--- src/rtl/cic_pkg.sv ---
// Shared CIC helpers (used by both the interpolator and the decimator).
//  cic_growth  : register bit growth for an R/N CIC, interpolating or decimating
//  iq_lane_w   : width of one real lane inside a packed I/Q word
//  iq_im_lsb   : LSB index of the imaginary lane (real lane sits at bit 0)
package cic_pkg;

  localparam int NUM_LANES = 2;  // lane 0 = real, lane 1 = imag

  // Interpolator only needs (N-1)*log2(R): zero stuffing removes one factor of R
  // from the R^N integrator gain. The decimator keeps the full N*log2(R).
  function automatic int cic_growth(int r, int n, bit is_interp);
    int lr;
    lr = $clog2(r);
    return is_interp ? (n - 1) * lr : n * lr;
  endfunction

  function automatic int iq_lane_w(int dw);
    return dw / 2;
  endfunction

  function automatic int iq_im_lsb(int dw);
    return dw / 2;
  endfunction

endpackage

--- src/rtl/cic_interp_iq_if.sv ---
// AXI-stream style channel (tdata/tvalid/tready) for packed I/Q samples.
//  master : drives tdata/tvalid, receives tready
//  slave  : receives tdata/tvalid, drives tready
interface cic_interp_iq_if #(
  parameter int DW = 32
);
  logic [DW-1:0] tdata;
  logic          tvalid;
  logic          tready;

  modport master (output tdata, output tvalid, input tready);
  modport slave  (input tdata, input tvalid, output tready);
endinterface

--- src/rtl/cic_interp_lane.sv ---
// One real lane of the CIC interpolator.
//  Comb chain runs at input rate (delays update only on accept), followed by
//  zero stuffing and a pipelined integrator chain at output rate (updates on step).
// Ports:
//  clk_i, reset_i : clock, synchronous active-high reset
//  i_accept       : input sample consumed this cycle (comb delays advance)
//  i_step         : output-rate step (integrators advance)
//  i_phase0       : step is at phase 0 -> feed comb output, else feed zero
//  i_x            : signed input lane sample
//  o_y            : MSB-truncated output of the last integrator
module cic_interp_lane #(
  parameter int LANE_DW = 16,
  parameter int REG_DW  = 18,
  parameter int OUT_LW  = 18,
  parameter int CIC_N   = 3
) (
  input  logic               clk_i,
  input  logic               reset_i,
  input  logic               i_accept,
  input  logic               i_step,
  input  logic               i_phase0,
  input  logic [LANE_DW-1:0] i_x,
  output logic [OUT_LW-1:0]  o_y
);

  logic [REG_DW-1:0] w_x;
  logic [REG_DW-1:0] w_u;

  assign w_x = REG_DW'($signed(i_x));

  // Comb stages: c_k = c_{k-1} - d_k, d_k holds the previous accepted c_{k-1}.
  for (genvar k = 0; k < CIC_N; k++) begin : g_comb
    logic [REG_DW-1:0] w_in;
    logic [REG_DW-1:0] w_out;
    logic [REG_DW-1:0] r_d;

    if (k == 0) begin : g_first
      assign w_in = w_x;
    end else begin : g_next
      assign w_in = g_comb[k-1].w_out;
    end

    assign w_out = w_in - r_d;

    always_ff @(posedge clk_i) begin
      if (reset_i)       r_d <= '0;
      else if (i_accept) r_d <= w_in;
    end
  end

  // Zero stuffing: only the phase-0 step carries the new comb value.
  assign w_u = i_phase0 ? g_comb[CIC_N-1].w_out : '0;

  // Integrators are registered stage to stage, so each adds one step of latency.
  // Arithmetic wraps modulo 2^REG_DW by design.
  for (genvar k = 0; k < CIC_N; k++) begin : g_int
    logic [REG_DW-1:0] w_add;
    logic [REG_DW-1:0] r_acc;

    if (k == 0) begin : g_first
      assign w_add = w_u;
    end else begin : g_next
      assign w_add = g_int[k-1].r_acc;
    end

    always_ff @(posedge clk_i) begin
      if (reset_i)     r_acc <= '0;
      else if (i_step) r_acc <= r_acc + w_add;
    end
  end

  assign o_y = g_int[CIC_N-1].r_acc[REG_DW-1 -: OUT_LW];

endmodule

--- src/rtl/cic_interp_iq.sv ---
// Complex CIC interpolator: upsamples packed I/Q by CIC_R with CIC_N comb and
// CIC_N integrator stages (differential delay 1). Full AXI-stream backpressure.
// Ports:
//  clk_i      : clock
//  reset_i    : synchronous active-high reset
//  s_axis_in  : input I/Q stream (slave), {imag, real} signed lanes
//  m_axis_out : output I/Q stream (master), same packing, OUT_DW wide
module cic_interp_iq
  import cic_pkg::*;
#(
  parameter int IN_DW  = 32,
  parameter int OUT_DW = 36,
  parameter int CIC_R  = 2,
  parameter int CIC_N  = 3
) (
  input  logic             clk_i,
  input  logic             reset_i,
  cic_interp_iq_if.slave   s_axis_in,
  cic_interp_iq_if.master  m_axis_out
);

  localparam int LANE_DW = iq_lane_w(IN_DW);
  localparam int GROWTH  = cic_growth(CIC_R, CIC_N, 1'b1);
  localparam int REG_DW  = LANE_DW + GROWTH;
  localparam int OUT_LW  = iq_lane_w(OUT_DW);
  localparam int PH_W    = $clog2(CIC_R);

  logic [PH_W-1:0] r_phase;
  logic            r_m_valid;
  logic            w_ph0;
  logic            w_adv;
  logic            w_step;
  logic            w_accept;
  logic [NUM_LANES-1:0][OUT_LW-1:0] w_lane_out;

  assign w_ph0 = (r_phase == '0);
  // Output slot is free when empty or being drained this cycle.
  assign w_adv = !r_m_valid | m_axis_out.tready;
  // At phase 0 a step needs a new sample; otherwise zero-stuffed steps run freely.
  assign w_step   = (!w_ph0 | s_axis_in.tvalid) & w_adv & !reset_i;
  assign w_accept = w_step & w_ph0;

  assign s_axis_in.tready = w_ph0 & w_adv & !reset_i;

  // CIC_R is a power of two, so the counter wraps naturally.
  always_ff @(posedge clk_i) begin
    if (reset_i) begin
      r_phase   <= '0;
      r_m_valid <= 1'b0;
    end else if (w_step) begin
      r_phase   <= r_phase + 1'b1;
      r_m_valid <= 1'b1;
    end else if (m_axis_out.tready) begin
      r_m_valid <= 1'b0;
    end
  end

  for (genvar l = 0; l < NUM_LANES; l++) begin : g_lane
    cic_interp_lane #(
      .LANE_DW (LANE_DW),
      .REG_DW  (REG_DW),
      .OUT_LW  (OUT_LW),
      .CIC_N   (CIC_N)
    ) u_lane (
      .clk_i    (clk_i),
      .reset_i  (reset_i),
      .i_accept (w_accept),
      .i_step   (w_step),
      .i_phase0 (w_ph0),
      .i_x      (s_axis_in.tdata[l*iq_im_lsb(IN_DW) +: LANE_DW]),
      .o_y      (w_lane_out[l])
    );
  end

  assign m_axis_out.tdata  = w_lane_out;
  assign m_axis_out.tvalid = r_m_valid;

endmodule

--- src/flat_wrapper.sv ---
// flat-port wrapper written by rule: the top's interface ports become plain ports
module cic_interp_iq_flat import cic_pkg::*;
#(
  parameter int IN_DW  = 32,
  parameter int OUT_DW = 36,
  parameter int CIC_R  = 2,
  parameter int CIC_N  = 3
)
  (clk_i, reset_i, s_axis_in_tdata, s_axis_in_tvalid, s_axis_in_tready, m_axis_out_tdata, m_axis_out_tvalid, m_axis_out_tready);
  cic_interp_iq_if #(.DW(IN_DW)) s_axis_in_i ();
  cic_interp_iq_if #(.DW(OUT_DW)) m_axis_out_i ();
  input  logic clk_i;
  input  logic reset_i;
  input wire logic [$bits(s_axis_in_i.tdata)-1:0] s_axis_in_tdata;
  input wire logic [$bits(s_axis_in_i.tvalid)-1:0] s_axis_in_tvalid;
  output wire logic [$bits(s_axis_in_i.tready)-1:0] s_axis_in_tready;
  output wire logic [$bits(m_axis_out_i.tdata)-1:0] m_axis_out_tdata;
  output wire logic [$bits(m_axis_out_i.tvalid)-1:0] m_axis_out_tvalid;
  input wire logic [$bits(m_axis_out_i.tready)-1:0] m_axis_out_tready;
  assign s_axis_in_i.tdata = s_axis_in_tdata;
  assign s_axis_in_i.tvalid = s_axis_in_tvalid;
  assign s_axis_in_tready = s_axis_in_i.tready;
  assign m_axis_out_tdata = m_axis_out_i.tdata;
  assign m_axis_out_tvalid = m_axis_out_i.tvalid;
  assign m_axis_out_i.tready = m_axis_out_tready;
  cic_interp_iq #(.IN_DW(IN_DW), .OUT_DW(OUT_DW), .CIC_R(CIC_R), .CIC_N(CIC_N)) u_core (.clk_i(clk_i), .reset_i(reset_i), .s_axis_in(s_axis_in_i), .m_axis_out(m_axis_out_i));
endmodule
--- config.mk ---
export PLATFORM = asap7
export DESIGN_NAME = cic_interp_iq_flat
export DESIGN_NICKNAME = d
export VERILOG_FILES = /design/src/rtl/cic_pkg.sv /design/src/rtl/cic_interp_iq_if.sv /design/src/rtl/cic_interp_lane.sv /design/src/rtl/cic_interp_iq.sv /design/src/flat_wrapper.sv
export SDC_FILE = /design/constraint.sdc
export NUM_CORES = 1
export LEC_CHECK = 0
export BUFFER_PORTS_ARGS = -buffer_cell BUFx2_ASAP7_75t_R
export CORE_MARGIN = 1
export CORE_UTILIZATION = 55
export CORNER = WC
export DETAILED_ROUTE_END_ITERATION = 16
export PLACE_DENSITY = 0.85
export SYNTH_ARGS = -nofsm -noshare
export SYNTH_HDL_FRONTEND = slang
export SYNTH_HIERARCHICAL = 1
export SYNTH_MINIMUM_KEEP_SIZE = 0
export SYNTH_SLANG_ARGS = --single-unit
--- constraint.sdc ---
# times in ps, capacitances in fF
create_clock -name clk_i -period 1620 [get_ports clk_i]
set_clock_uncertainty 15 [all_clocks]
set_input_delay 162 -clock clk_i [delete_from_list [all_inputs] [get_ports clk_i]]
set_output_delay 162 -clock clk_i [all_outputs]
set_load 5 [all_outputs]
==> impl_metrics.xml, run 1 <==
<?xml version="1.0" encoding="UTF-8"?>
<metrics>
  <group name="worst_setup_path">
    <metric name="end_kind" unit="">flop</metric>
    <metric name="cpMostUsedCell" unit="">FAx1_ASAP7_75t_R</metric>
    <metric name="worstReg2RegEnd" unit="">u_core/g_lane[1].u_lane/g_int[0].r_acc[17]$_SDFFE_PP0P_</metric>
    <metric name="worst-setup-path-type" unit="">flop to flop</metric>
    <metric name="ff2ff_path_depth" unit="">26</metric>
    <metric name="launch_instance_of_the_worst_register_to_register_path" unit="">u_core/g_lane[1].u_lane/g_comb[0].r_d[0]$_SDFFE_PP0P_</metric>
    <metric name="worst-path-max-fanout" unit="">4</metric>
    <metric name="critical_path.startpoint_type" unit="">flop</metric>
    <metric name="timing.critical_path.buf_inv" unit="">3</metric>
    <metric name="path_delay_family" unit="">adder cells</metric>
    <metric name="critical-path-slowest-cell" unit="">FAx1_ASAP7_75t_R</metric>
    <metric name="slack_of_the_worst_reg_to_reg_path" unit="ps">183</metric>
    <metric name="worst_path_largest_cell_delay" unit="ps">120</metric>
    <metric name="worstPathArrival" unit="ps">1536</metric>
    <metric name="critical_path_required" unit="ps">1719</metric>
  </group>
  <group name="global_routing">
    <metric name="grtUsageTotal" unit="">0.0826</metric>
    <metric name="largest_net_degree_at_the_start_of_global_routing" unit="">82</metric>
    <metric name="vias_in_the_first_global_route" unit="">15900</metric>
    <metric name="grt_most_used_layer" unit="">M2</metric>
    <metric name="grt_util_m2" unit="">0.199</metric>
    <metric name="wire_length_of_the_first_global_routing_pass" unit="um">6890</metric>
    <metric name="globalRouteOverflowTotal" unit="">0</metric>
    <metric name="m4_track_usage_gr" unit="">0.0146</metric>
    <metric name="grt_util_m3" unit="">0.173</metric>
  </group>
  <group name="worst_hold_path">
    <metric name="hold_path.startpoint" unit="">s_axis_in_tvalid</metric>
    <metric name="whs_endpoint" unit="">u_core/m_axis_out.tvalid$_SDFFE_PP0P_</metric>
    <metric name="hold-path-cell-count" unit="">2</metric>
    <metric name="hold_class" unit="">input port to flop</metric>
  </group>
  <group name="logic_synthesis">
    <metric name="synth-compound-area-share" unit="">0.251</metric>
    <metric name="synth_cell_type_count" unit="">51</metric>
    <metric name="post_synth_inst_count" unit="">2169</metric>
    <metric name="synthFlopType" unit="">DFFHQNx1_ASAP7_75t_R</metric>
    <metric name="synth-adder-area-share" unit="">0.104</metric>
    <metric name="ys_ff_latch" unit="">212</metric>
    <metric name="synth_xor_xnor_area_share" unit="">0.137</metric>
    <metric name="synth.area.top_cells" unit="">DFFHQNx1_ASAP7_75t_R 23%, XNOR2x2_ASAP7_75t_R 7.7%, OA211x2_ASAP7_75t_R 7.2%</metric>
    <metric name="synth_area" unit="sq um">274</metric>
    <metric name="synth_simple_gate_area_share" unit="">0.185</metric>
    <metric name="synth.yosys.seq_area_share" unit="">0.226</metric>
    <metric name="synth_comb_area_leader" unit="">compound AO/OA/AOI/OAI gates</metric>
    <metric name="synth_net_count" unit="">2253</metric>
    <metric name="async_set_or_reset_flop_fraction_in_the_synthesized_netlist" unit="">0</metric>
    <metric name="yosysTopAreaCellShare" unit="">0.226</metric>
    <metric name="synthesis.area_per_instance" unit="sq um">0.126</metric>
    <metric name="yosys_warnings" unit="">35</metric>
    <metric name="post-synth-top-area-cell" unit="">DFFHQNx1_ASAP7_75t_R</metric>
  </group>
  <group name="clock_network">
    <metric name="worst_skew_pair.late_latency" unit="ps">121</metric>
    <metric name="cts_tree" unit="">built</metric>
    <metric name="numCtsBuffers" unit="">15</metric>
    <metric name="cts_clk_pin_slew_worst_paths" unit="ps">23</metric>
    <metric name="cts.hold.buffers_added" unit="">0</metric>
    <metric name="cts-root-buf" unit="">BUFx8_ASAP7_75t_R</metric>
    <metric name="clk_sink_count" unit="">212</metric>
    <metric name="post_cts_repair_timing_setup_buffer_count" unit="">0</metric>
    <metric name="maximum_buffer_depth_of_the_clock_tree" unit="">3</metric>
    <metric name="cts.repair.resized" unit="">0</metric>
    <metric name="cts_htree_levels" unit="">1</metric>
  </group>
  <group name="route">
    <metric name="post_drt_via_cell_ratio" unit="">7.94</metric>
    <metric name="detail_route.first_pass.iterations" unit="">4</metric>
    <metric name="m3_length" unit="um">2030</metric>
    <metric name="avgRoutedWirePerCell" unit="um">1.87</metric>
    <metric name="m2Wirelength" unit="um">1710</metric>
    <metric name="drc_errors" unit="">0</metric>
    <metric name="detail_route.iter0.violations" unit="">369</metric>
    <metric name="routed_wirelength" unit="um">4080</metric>
    <metric name="m4RoutedLength" unit="um">263</metric>
    <metric name="antenna_violating_nets_post_route" unit="">0</metric>
    <metric name="dr_total_vias" unit="">17300</metric>
  </group>
  <group name="timing">
    <metric name="rsz0062_at_grt" unit="">false</metric>
    <metric name="post-route-min-period" unit="ps">1437</metric>
    <metric name="max_freq" unit="GHz">0.696</metric>
    <metric name="finalSetupTns" unit="ps">0</metric>
    <metric name="final.period_utilization" unit="">0.887</metric>
    <metric name="tightestPinTransition" unit="ps">263</metric>
    <metric name="timing_hold_violations_final" unit="">0</metric>
    <metric name="relative_slew_slack" unit="">0.177</metric>
    <metric name="drv_slew" unit="">0</metric>
    <metric name="setup_viol_count_final" unit="">0</metric>
  </group>
  <group name="pwr">
    <metric name="leakage" unit="nW">3300</metric>
    <metric name="power.ir.vdd_worst" unit="uV">1110</metric>
    <metric name="powerDensity" unit="nW/um^2">2380</metric>
    <metric name="report.power.total" unit="mW">0.647</metric>
  </group>
  <group name="final_layout">
    <metric name="layout.core_utilization" unit="">0.553</metric>
    <metric name="net_count_final" unit="">2095</metric>
    <metric name="syn_to_final_growth" unit="%">-0.548</metric>
    <metric name="insertedDiodeCount" unit="">0</metric>
    <metric name="drive_gt1_frac" unit="">0.469</metric>
    <metric name="layoutNonFillerInstCount" unit="">2184</metric>
  </group>
  <group name="floorplan">
    <metric name="io-pin-count" unit="">74</metric>
    <metric name="floorplan.rows" unit="">82</metric>
    <metric name="die_y" unit="um">24.3</metric>
    <metric name="core" unit="sq um">493</metric>
    <metric name="die_width" unit="um">24.3</metric>
    <metric name="initial_core_util" unit="">0.556</metric>
    <metric name="dieArea" unit="sq um">591</metric>
  </group>
  <group name="run">
    <metric name="max-cap-violations" unit="">0</metric>
  </group>
  <group name="place">
    <metric name="post-dp-hpwl" unit="um">3130</metric>
    <metric name="gp_congestion" unit="">0.553</metric>
    <metric name="dp.cells" unit="">2158</metric>
    <metric name="place.port_buffers" unit="">73</metric>
  </group>
  <group name="run_status">
    <metric name="run_status" unit="">complete, no violations</metric>
  </group>
</metrics>
per-stage QoR:
step / worst slack, ps / hold WS [ps] / cell area [sq um]
finish: 183 / 70.3 / 272
detailed placement: 88.1 / 97.4 / 266
floorplan: 202 / 92.5 / 274
global route: 114 / 61.1 / 272
global placement: 117 / 95.9 / 266
CTS: 173 / 64.1 / 272
state kept, by name, summed over array words and instances, names as in the netlist:
register,cells
u_core/m_axis_out.tvalid,1
u_core/g_lane.u_lane/g_comb.r_d,102
u_core/g_lane.u_lane/o_y,36
u_core/g_lane.u_lane/g_int.r_acc,72
u_core/r_phase,1
how the worst max path moves through the flow:
stage                                                                startpoint                                                 endpoint  slack, ps  cells past startpoint
after floorplan                                              s_axis_in_tdata[1]  u_core/g_lane[0].u_lane/g_int[0].r_acc[17]$_SDFFE_PP0P_        202                     28
after global placement                                      s_axis_in_tdata[16]  u_core/g_lane[1].u_lane/g_int[0].r_acc[17]$_SDFFE_PP0P_        117                     27
after detailed placement                                    s_axis_in_tdata[16]  u_core/g_lane[1].u_lane/g_int[0].r_acc[17]$_SDFFE_PP0P_         88                     27
after CTS                 u_core/g_lane[1].u_lane/g_comb[0].r_d[0]$_SDFFE_PP0P_  u_core/g_lane[1].u_lane/g_int[0].r_acc[17]$_SDFFE_PP0P_        173                     26
after global routing      u_core/g_lane[1].u_lane/g_comb[0].r_d[0]$_SDFFE_PP0P_  u_core/g_lane[1].u_lane/g_int[0].r_acc[17]$_SDFFE_PP0P_        114                     27
final                     u_core/g_lane[1].u_lane/g_comb[0].r_d[0]$_SDFFE_PP0P_  u_core/g_lane[1].u_lane/g_int[0].r_acc[17]$_SDFFE_PP0P_        183                     26
routing by layer:
| metal | vias up | share of wire |
|---|---|---|
| M1 | 6974 | - |
| M2 | 9747 | 0.42 |
| M3 | 565 | 0.50 |
| M4 | 53 | 0.064 |
| M5 | 0 | 0.018 |
| M6 | 0 | 0 |
| M7 | - | 0 |
power by group:
group | total, mW | switching [mW] | internal (mW)
clock network | 0.109 | 0.0475 | 0.0610
logic | 0.370 | 0.174 | 0.193
registers | 0.169 | 0.0234 | 0.145
total | 0.647 | 0.245 | 0.399
area by class of cell:
| class | instances | area (sq um) |
|---|---|---|
| clock buffer | 22 | 5.88 |
| clock inverter | 4 | 0.685 |
| fill | 2348 | 220 |
| inverter | 167 | 7.45 |
| multi-input combinational | 1530 | 185 |
| sequential | 212 | 61.8 |
| tap | 164 | 4.78 |
| timing repair buffer | 85 | 6.28 |
cells by family (layout without fill, tap and decap cells):
group / Yosys count / in the layout
fa+ha+maj: 191 / 191
flops: 212 / 212
compound gates: 555 / 555
xor+xnor: 232 / 232
buf+inv: 427 / 278
simple gates: 552 / 552
synthesized netlist by cell type, types with 14 or more instances:
cell type             count
OA211x2_ASAP7_75t_R     170
AO221x1_ASAP7_75t_R      25
OR4x1_ASAP7_75t_R        19
BUFx2_ASAP7_75t_R       251
FAx1_ASAP7_75t_R         48
AND3x1_ASAP7_75t_R       95
AND2x2_ASAP7_75t_R       90
OR3x1_ASAP7_75t_R        29
XNOR2x2_ASAP7_75t_R     132
INVx1_ASAP7_75t_R       166
NOR2x1_ASAP7_75t_R       40
OA21x2_ASAP7_75t_R       98
NAND2x1_ASAP7_75t_R     166
AOI21x1_ASAP7_75t_R      69
DFFHQNx1_ASAP7_75t_R    212
OR2x2_ASAP7_75t_R        57
AND4x1_ASAP7_75t_R       24
XOR2x2_ASAP7_75t_R       87
AO22x1_ASAP7_75t_R       14
OAI21x1_ASAP7_75t_R      26
AO211x2_ASAP7_75t_R      17
MAJx2_ASAP7_75t_R       143
AO21x1_ASAP7_75t_R       57
cell usage in the layout (no fill, tap or decap), types with 11 or more instances in the layout:
cell | netlist | routed
BUFx2_ASAP7_75t_R | 251 | 84
DFFHQNx1_ASAP7_75t_R | 212 | 211
AO22x1_ASAP7_75t_R | 14 | 14
AOI21x1_ASAP7_75t_R | 69 | 69
XNOR2x2_ASAP7_75t_R | 132 | 132
AO21x1_ASAP7_75t_R | 57 | 57
AOI22x1_ASAP7_75t_R | 12 | 12
AO221x1_ASAP7_75t_R | 25 | 25
AND4x1_ASAP7_75t_R | 24 | 24
AND3x1_ASAP7_75t_R | 95 | 95
OAI21x1_ASAP7_75t_R | 26 | 26
FAx1_ASAP7_75t_R | 48 | 48
NOR3x1_ASAP7_75t_R | 11 | 11
OA21x2_ASAP7_75t_R | 98 | 98
OR3x1_ASAP7_75t_R | 29 | 29
BUFx16f_ASAP7_75t_R | 0 | 12
AND2x2_ASAP7_75t_R | 90 | 90
MAJx2_ASAP7_75t_R | 143 | 143
NOR2x1_ASAP7_75t_R | 40 | 40
OR2x2_ASAP7_75t_R | 57 | 57
XOR2x2_ASAP7_75t_R | 87 | 87
XNOR2x1_ASAP7_75t_R | 11 | 11
NAND2x1_ASAP7_75t_R | 166 | 166
AO32x1_ASAP7_75t_R | 12 | 12
INVx1_ASAP7_75t_R | 166 | 162
AO211x2_ASAP7_75t_R | 17 | 17
AOI211x1_ASAP7_75t_R | 12 | 12
OA211x2_ASAP7_75t_R | 170 | 170
OR4x1_ASAP7_75t_R | 19 | 19
Note: power is estimated with default switching activity, not from simulation.
==> run 2: changes to the inputs <==
PLACE_DENSITY = 0.74   (was 0.85)
==> run 2 against run 1 <==
Against the previous run: clock power about the same; worst hold slack gained 4.1 ps; largest cell class unchanged; critical endpoint unchanged; critical path type unchanged; maximum frequency down 0.92%; critical path depth unchanged; global-route usage increased by 0.18 points; core utilization is essentially flat; highest routed layer unchanged; cell area hardly changed; via count shrank 0.27%; wire length up 1.6%; power up 0.22%; largest power group unchanged; combinational power hardly changed.
==> impl_metrics.xml, run 2 (synthesis results as in run 1) <==
<?xml version="1.0" encoding="UTF-8"?>
<metrics>
  <group name="route">
    <metric name="detail_route.first_pass.iterations" unit="">4</metric>
    <metric name="post_drt_via_cell_ratio" unit="">7.93</metric>
    <metric name="detail_route.iter0.violations" unit="">382</metric>
    <metric name="routed_wirelength" unit="um">4140</metric>
    <metric name="drc_errors" unit="">0</metric>
    <metric name="antenna_violating_nets_post_route" unit="">0</metric>
    <metric name="dr_total_vias" unit="">17300</metric>
    <metric name="avgRoutedWirePerCell" unit="um">1.90</metric>
  </group>
  <group name="worst_setup_path">
    <metric name="critical_path_required" unit="ps">1711</metric>
    <metric name="critical-path-slowest-cell" unit="">FAx1_ASAP7_75t_R</metric>
    <metric name="worst-setup-path-type" unit="">flop to flop</metric>
    <metric name="worstPathArrival" unit="ps">1541</metric>
    <metric name="slack_of_the_worst_reg_to_reg_path" unit="ps">170</metric>
    <metric name="end_kind" unit="">flop</metric>
    <metric name="cpMostUsedCell" unit="">FAx1_ASAP7_75t_R</metric>
    <metric name="worst-path-max-fanout" unit="">4</metric>
    <metric name="critical_path.startpoint_type" unit="">flop</metric>
    <metric name="worst_path_largest_cell_delay" unit="ps">135</metric>
  </group>
  <group name="timing">
    <metric name="timing_hold_violations_final" unit="">0</metric>
    <metric name="post-route-min-period" unit="ps">1450</metric>
    <metric name="rsz0062_at_grt" unit="">false</metric>
    <metric name="post-route-worst-setup-slack" unit="ps">170</metric>
    <metric name="max_freq" unit="GHz">0.690</metric>
    <metric name="relative_slew_slack" unit="">0.166</metric>
    <metric name="tightestPinTransition" unit="ps">267</metric>
    <metric name="setup_viol_count_final" unit="">0</metric>
    <metric name="drv_slew" unit="">0</metric>
    <metric name="finalSetupTns" unit="ps">0</metric>
    <metric name="final.period_utilization" unit="">0.895</metric>
  </group>
  <group name="run_status">
    <metric name="run_status" unit="">complete, no violations</metric>
  </group>
  <group name="final_layout">
    <metric name="insertedDiodeCount" unit="">0</metric>
    <metric name="layout.cells.most_common_list" unit="">211 x DFFHQNx1_ASAP7_75t_R, 170 x OA211x2_ASAP7_75t_R, 166 x NAND2x1_ASAP7_75t_R</metric>
    <metric name="sequential_cell_area" unit="sq um">61.8</metric>
    <metric name="num-fill-cells" unit="">2529</metric>
    <metric name="multiInputGateArea" unit="sq um">185</metric>
    <metric name="design_area" unit="sq um">272</metric>
    <metric name="largest_reg_flops" unit="">102</metric>
    <metric name="final_common_cell" unit="">DFFHQNx1_ASAP7_75t_R</metric>
    <metric name="syn_to_final_growth" unit="%">-0.591</metric>
    <metric name="drive_gt1_frac" unit="">0.469</metric>
    <metric name="top_register" unit="">u_core/g_lane.u_lane/g_comb.r_d</metric>
    <metric name="net_count_final" unit="">2094</metric>
  </group>
  <group name="clock_network">
    <metric name="clk_sink_count" unit="">212</metric>
    <metric name="cts_htree_levels" unit="">1</metric>
    <metric name="cts-root-buf" unit="">BUFx8_ASAP7_75t_R</metric>
    <metric name="cts.hold.buffers_added" unit="">0</metric>
    <metric name="post_cts_repair_timing_setup_buffer_count" unit="">0</metric>
    <metric name="cts.repair.resized" unit="">0</metric>
    <metric name="maximum_buffer_depth_of_the_clock_tree" unit="">3</metric>
    <metric name="cts_clk_pin_slew_worst_paths" unit="ps">22</metric>
    <metric name="numCtsBuffers" unit="">15</metric>
    <metric name="cts_tree" unit="">built</metric>
    <metric name="worst_skew_pair.late_latency" unit="ps">119</metric>
  </group>
  <group name="place">
    <metric name="gp_congestion" unit="">0.537</metric>
    <metric name="place.port_buffers" unit="">73</metric>
    <metric name="pre_cts_slack" unit="ps">75.5</metric>
    <metric name="post-dp-hpwl" unit="um">3110</metric>
    <metric name="placed_area" unit="sq um">266</metric>
  </group>
  <group name="pwr">
    <metric name="leakage" unit="nW">3300</metric>
    <metric name="powerDensity" unit="nW/um^2">2380</metric>
    <metric name="power.ir.vdd_worst" unit="uV">1200</metric>
  </group>
  <group name="global_routing">
    <metric name="grtUsageTotal" unit="">0.0844</metric>
    <metric name="wire_length_of_the_first_global_routing_pass" unit="um">6990</metric>
    <metric name="globalRouteOverflowTotal" unit="">0</metric>
    <metric name="largest_net_degree_at_the_start_of_global_routing" unit="">93</metric>
    <metric name="vias_in_the_first_global_route" unit="">15700</metric>
  </group>
  <group name="floorplan">
    <metric name="floorplan.rows" unit="">82</metric>
    <metric name="dieArea" unit="sq um">591</metric>
    <metric name="io-pin-count" unit="">74</metric>
    <metric name="die_width" unit="um">24.3</metric>
    <metric name="core" unit="sq um">493</metric>
    <metric name="initial_core_util" unit="">0.556</metric>
    <metric name="die_y" unit="um">24.3</metric>
  </group>
  <group name="run">
    <metric name="max-cap-violations" unit="">0</metric>
  </group>
  <group name="worst_hold_path">
    <metric name="hold_class" unit="">input port to flop</metric>
  </group>
</metrics>
run 2: cell type report:
class                   instances  area share
well taps                     164      0.0176
clock inverters                 1    0.000375
repair buffers                 84      0.0228
flip-flops and latches        212       0.227
clock buffers                  24      0.0236
inverters                     167      0.0274
multi-input cells            1530       0.681
run 2: final timing paths:
kind                                                               from                                                      end  cells after the start
hold reg to reg             u_core/g_lane[1].u_lane/o_y[0]$_SDFFE_PP0P_              u_core/g_lane[1].u_lane/o_y[0]$_SDFFE_PP0P_                      2
setup reg to reg  u_core/g_lane[1].u_lane/g_comb[0].r_d[0]$_SDFFE_PP0P_  u_core/g_lane[1].u_lane/g_int[0].r_acc[17]$_SDFFE_PP0P_                     26
setup / recovery  u_core/g_lane[1].u_lane/g_comb[0].r_d[0]$_SDFFE_PP0P_  u_core/g_lane[1].u_lane/g_int[0].r_acc[17]$_SDFFE_PP0P_                     26
hold / removal                                         s_axis_in_tvalid                    u_core/m_axis_out.tvalid$_SDFFE_PP0P_                      2
run 2: layer usage:
metal / part of all wire / vias up / wire [um] / track usage
M2: 0.45 / 9732 / 1860 / 0.218
M1: - / 6967 / - / -
M5: 0.016 / 0 / 65 / 0.0127
M7: 0 / - / 0 / 0
M6: 0 / 0 / 0 / 0
M4: 0.061 / 48 / 254 / 0.0154
M3: 0.47 / 546 / 1960 / 0.165
run 2: critical path, delay by kind of cell, from the launching register on:
kind / cells / cell delay [ps]
fa+ha+maj: 8 / 563
compound gates: 9 / 368
simple gates: 6 / 291
flops: 1 / 100
buf+inv: 3 / 98
run 2: metrics by stage:
stage	hold WS, ps	total power, mW	util	std cells
after floorplan	92.5	0.525	-	2169
after CTS	69.5	0.651	0.553	2182
after global placement	97.1	0.535	0.539	2157
after detailed placement	99.4	0.542	0.539	2157
after global routing	67.7	0.675	0.553	2182
final	74.5	0.649	0.553	2182
run 2: where the power goes:
part | total, mW | internal (mW) | switching (mW)
registers | 0.169 | 0.145 | 0.0235
clock network | 0.110 | 0.0652 | 0.0449
logic | 0.370 | 0.193 | 0.174
total | 0.649 | 0.403 | 0.242
==> run 3: changes to the inputs <==
GPL_TIMING_DRIVEN = 0   (was unset)
==> run 3 against run 2 <==
Against the previous run: combinational power grew 7.6%; sequential share of layout area shrank 1.3 points; global-route usage grew 1.2 points; setup slack lost 36 ps; register-to-register slack lost 36 ps; maximum frequency shrank 2.4%; count of clock-buffer cells in the layout shrank 4; first-iteration DRC count grew 3.9%; die area is the same; critical path type unchanged; largest cell class unchanged; largest power group unchanged; highest routed layer unchanged.
==> impl_metrics.xml, run 3 (synthesis results as in run 1) <==
<?xml version="1.0" encoding="UTF-8"?>
<metrics>
  <group name="final_layout">
    <metric name="drive_gt1_frac" unit="">0.524</metric>
    <metric name="net_count_final" unit="">2341</metric>
    <metric name="syn_to_final_growth" unit="%">5.51</metric>
    <metric name="multiInputGateArea" unit="sq um">185</metric>
    <metric name="top_register" unit="">u_core/g_lane.u_lane/g_comb.r_d</metric>
    <metric name="final_common_cell" unit="">BUFx2_ASAP7_75t_R</metric>
    <metric name="num-fill-cells" unit="">2565</metric>
    <metric name="sequential_cell_area" unit="sq um">61.8</metric>
    <metric name="layout.cells.most_common_list" unit="">326 x BUFx2_ASAP7_75t_R, 212 x DFFHQNx1_ASAP7_75t_R, 170 x OA211x2_ASAP7_75t_R</metric>
    <metric name="layout.core_utilization" unit="">0.587</metric>
    <metric name="design_area" unit="sq um">289</metric>
    <metric name="insertedDiodeCount" unit="">0</metric>
    <metric name="largest_reg_flops" unit="">102</metric>
  </group>
  <group name="clock_network">
    <metric name="cts-root-buf" unit="">BUFx8_ASAP7_75t_R</metric>
    <metric name="cts_tree" unit="">built</metric>
    <metric name="cts_clk_pin_slew_worst_paths" unit="ps">21</metric>
    <metric name="clk_sink_count" unit="">212</metric>
    <metric name="post_cts_repair_timing_setup_buffer_count" unit="">0</metric>
    <metric name="numCtsBuffers" unit="">15</metric>
    <metric name="cts.hold.buffers_added" unit="">0</metric>
    <metric name="worst_skew_pair.late_latency" unit="ps">118</metric>
    <metric name="cts.repair.resized" unit="">0</metric>
    <metric name="maximum_buffer_depth_of_the_clock_tree" unit="">3</metric>
    <metric name="cts_htree_levels" unit="">1</metric>
  </group>
  <group name="timing">
    <metric name="max_freq" unit="GHz">0.673</metric>
    <metric name="timing.hold.ws" unit="ps">72.8</metric>
    <metric name="timing_hold_violations_final" unit="">0</metric>
    <metric name="drv_slew" unit="">0</metric>
    <metric name="tightestPinTransition" unit="ps">223</metric>
    <metric name="finalSetupTns" unit="ps">0</metric>
    <metric name="relative_slew_slack" unit="">0.304</metric>
    <metric name="post-route-worst-setup-slack" unit="ps">134</metric>
    <metric name="final.period_utilization" unit="">0.917</metric>
    <metric name="setup_viol_count_final" unit="">0</metric>
    <metric name="post-route-min-period" unit="ps">1486</metric>
    <metric name="rsz0062_at_grt" unit="">false</metric>
  </group>
  <group name="floorplan">
    <metric name="floorplan.rows" unit="">82</metric>
    <metric name="dieArea" unit="sq um">591</metric>
    <metric name="io-pin-count" unit="">74</metric>
    <metric name="die_width" unit="um">24.3</metric>
    <metric name="initial_core_util" unit="">0.556</metric>
    <metric name="core" unit="sq um">493</metric>
    <metric name="die_y" unit="um">24.3</metric>
  </group>
  <group name="route">
    <metric name="drc_errors" unit="">0</metric>
    <metric name="post_drt_via_cell_ratio" unit="">7.66</metric>
    <metric name="routed_wirelength" unit="um">4750</metric>
    <metric name="avgRoutedWirePerCell" unit="um">1.96</metric>
    <metric name="detail_route.first_pass.iterations" unit="">4</metric>
    <metric name="antenna_violating_nets_post_route" unit="">0</metric>
    <metric name="detail_route.iter0.violations" unit="">397</metric>
    <metric name="dr_total_vias" unit="">18600</metric>
  </group>
  <group name="worst_setup_path">
    <metric name="slack_of_the_worst_reg_to_reg_path" unit="ps">134</metric>
    <metric name="worst-setup-path-type" unit="">flop to flop</metric>
    <metric name="launch_instance_of_the_worst_register_to_register_path" unit="">u_core/g_lane[0].u_lane/g_comb[0].r_d[0]$_SDFFE_PP0P_</metric>
    <metric name="worst-path-max-fanout" unit="">4</metric>
    <metric name="critical-path-slowest-cell" unit="">FAx1_ASAP7_75t_R</metric>
    <metric name="ff2ff_path_depth" unit="">28</metric>
    <metric name="end_kind" unit="">flop</metric>
    <metric name="worst_path_largest_cell_delay" unit="ps">177</metric>
    <metric name="cpMostUsedCell" unit="">FAx1_ASAP7_75t_R</metric>
    <metric name="worstReg2RegEnd" unit="">u_core/g_lane[0].u_lane/g_int[0].r_acc[17]$_SDFFE_PP0P_</metric>
    <metric name="critical_path.startpoint_type" unit="">flop</metric>
    <metric name="critical_path_required" unit="ps">1699</metric>
    <metric name="worstPathArrival" unit="ps">1565</metric>
  </group>
  <group name="pwr">
    <metric name="power.ir.vdd_worst" unit="uV">1010</metric>
    <metric name="internal-power" unit="mW">0.398</metric>
    <metric name="p_switching" unit="mW">0.247</metric>
    <metric name="share_comb_of_total_power" unit="">0.613</metric>
    <metric name="leakage" unit="nW">3640</metric>
    <metric name="seq_power_share" unit="">0.244</metric>
    <metric name="power_frac_clock" unit="">0.143</metric>
    <metric name="powerDensity" unit="nW/um^2">2250</metric>
    <metric name="sw_frac_of_total" unit="">0.380</metric>
  </group>
  <group name="global_routing">
    <metric name="grt_util_m3" unit="">0.198</metric>
    <metric name="grtUsageTotal" unit="">0.0961</metric>
    <metric name="grt_util_m2" unit="">0.239</metric>
    <metric name="vias_in_the_first_global_route" unit="">16800</metric>
    <metric name="grt_most_used_layer" unit="">M2</metric>
    <metric name="globalRouteOverflowTotal" unit="">0</metric>
    <metric name="m4_track_usage_gr" unit="">0.0158</metric>
    <metric name="wire_length_of_the_first_global_routing_pass" unit="um">7730</metric>
    <metric name="largest_net_degree_at_the_start_of_global_routing" unit="">21</metric>
  </group>
  <group name="run_status">
    <metric name="run_status" unit="">complete, no violations</metric>
  </group>
  <group name="place">
    <metric name="gp_congestion" unit="">0.566</metric>
    <metric name="post-dp-hpwl" unit="um">3780</metric>
    <metric name="placed_area" unit="sq um">284</metric>
    <metric name="place.port_buffers" unit="">71</metric>
    <metric name="pre_cts_slack" unit="ps">63.6</metric>
  </group>
  <group name="worst_hold_path">
    <metric name="whs_endpoint" unit="">u_core/m_axis_out.tvalid$_SDFFE_PP0P_</metric>
    <metric name="hold_class" unit="">input port to flop</metric>
    <metric name="hold_path.startpoint" unit="">s_axis_in_tvalid</metric>
    <metric name="hold-path-cell-count" unit="">2</metric>
  </group>
  <group name="run">
    <metric name="max-cap-violations" unit="">0</metric>
  </group>
</metrics>
==> run 3: changes by cell type in the layout (fill, tap and decap cells not counted), moves of 2 or more <==
cell / change
BUFx2_ASAP7_75t_R: +244
BUFx3_ASAP7_75t_R: +4
BUFx4f_ASAP7_75t_R: -3
INVx1_ASAP7_75t_R: +4
BUFx24_ASAP7_75t_R: -2
BUFx10_ASAP7_75t_R: -3
BUFx6f_ASAP7_75t_R: +2
==> run 3: area by class of cell <==
cell class	instances	share of cell area
Clock buffer	20	0.0169
Clock inverter	3	0.000908
Sequential cell	212	0.214
Inverter	167	0.0253
Multi-Input combinational cell	1530	0.642
Tap cell	164	0.0165
Timing Repair Buffer	71	0.0179
Buffer	260	0.0667
==> run 3: worst max-delay path by stage <==
stage	startpoint	to	slack (ps)
after floorplan	s_axis_in_tdata[1]	u_core/g_lane[0].u_lane/g_int[0].r_acc[17]$_SDFFE_PP0P_	202
after global placement	s_axis_in_tdata[0]	u_core/g_lane[0].u_lane/g_int[0].r_acc[17]$_SDFFE_PP0P_	83
after detailed placement	s_axis_in_tdata[0]	u_core/g_lane[0].u_lane/g_int[0].r_acc[17]$_SDFFE_PP0P_	64
after CTS	u_core/g_lane[0].u_lane/g_comb[0].r_d[0]$_SDFFE_PP0P_	u_core/g_lane[0].u_lane/g_int[0].r_acc[17]$_SDFFE_PP0P_	136
after global routing	u_core/g_lane[0].u_lane/g_comb[0].r_d[0]$_SDFFE_PP0P_	u_core/g_lane[0].u_lane/g_int[0].r_acc[17]$_SDFFE_PP0P_	95
final	u_core/g_lane[0].u_lane/g_comb[0].r_d[0]$_SDFFE_PP0P_	u_core/g_lane[0].u_lane/g_int[0].r_acc[17]$_SDFFE_PP0P_	134
==> run 3: layer usage <==
metal	share of wire	vias up	routed length, um
M2	0.43	10400	2020
M4	0.069	47	326
M1	-	7464	-
M7	0	-	0
M5	0.014	0	68
M3	0.49	683	2340
M6	0	0	0
==> run 3: power groups by stage <==
stage / Sequential [mW] / Combinational, mW / Clock [mW]
after detailed placement: 0.162 / 0.397 / 0
after floorplan: 0.161 / 0.364 / 0
final: 0.158 / 0.398 / 0.0930
after global placement: 0.162 / 0.391 / 0
after CTS: 0.158 / 0.397 / 0.0945
after global routing: 0.159 / 0.417 / 0.0985
==> run 3: stage by stage <==
stage	cells	power (mW)
3_3_place_gp	2404	0.552
3_5_place_dp	2404	0.559
6_report	2427	0.649
4_1_cts	2427	0.650
5_1_grt	2427	0.674
2_1_floorplan	2169	0.525
==> run 3: critical path, delay by kind of cell (launching register included) <==
kind	cells	cell delay, ps
xor gates and xnor gates	1	56
AOI/OAI and AO/OA	9	359
adders and majority gates	8	523
and+or+nand+nor	7	303
buffers and inverters	3	97
DFF	1	105
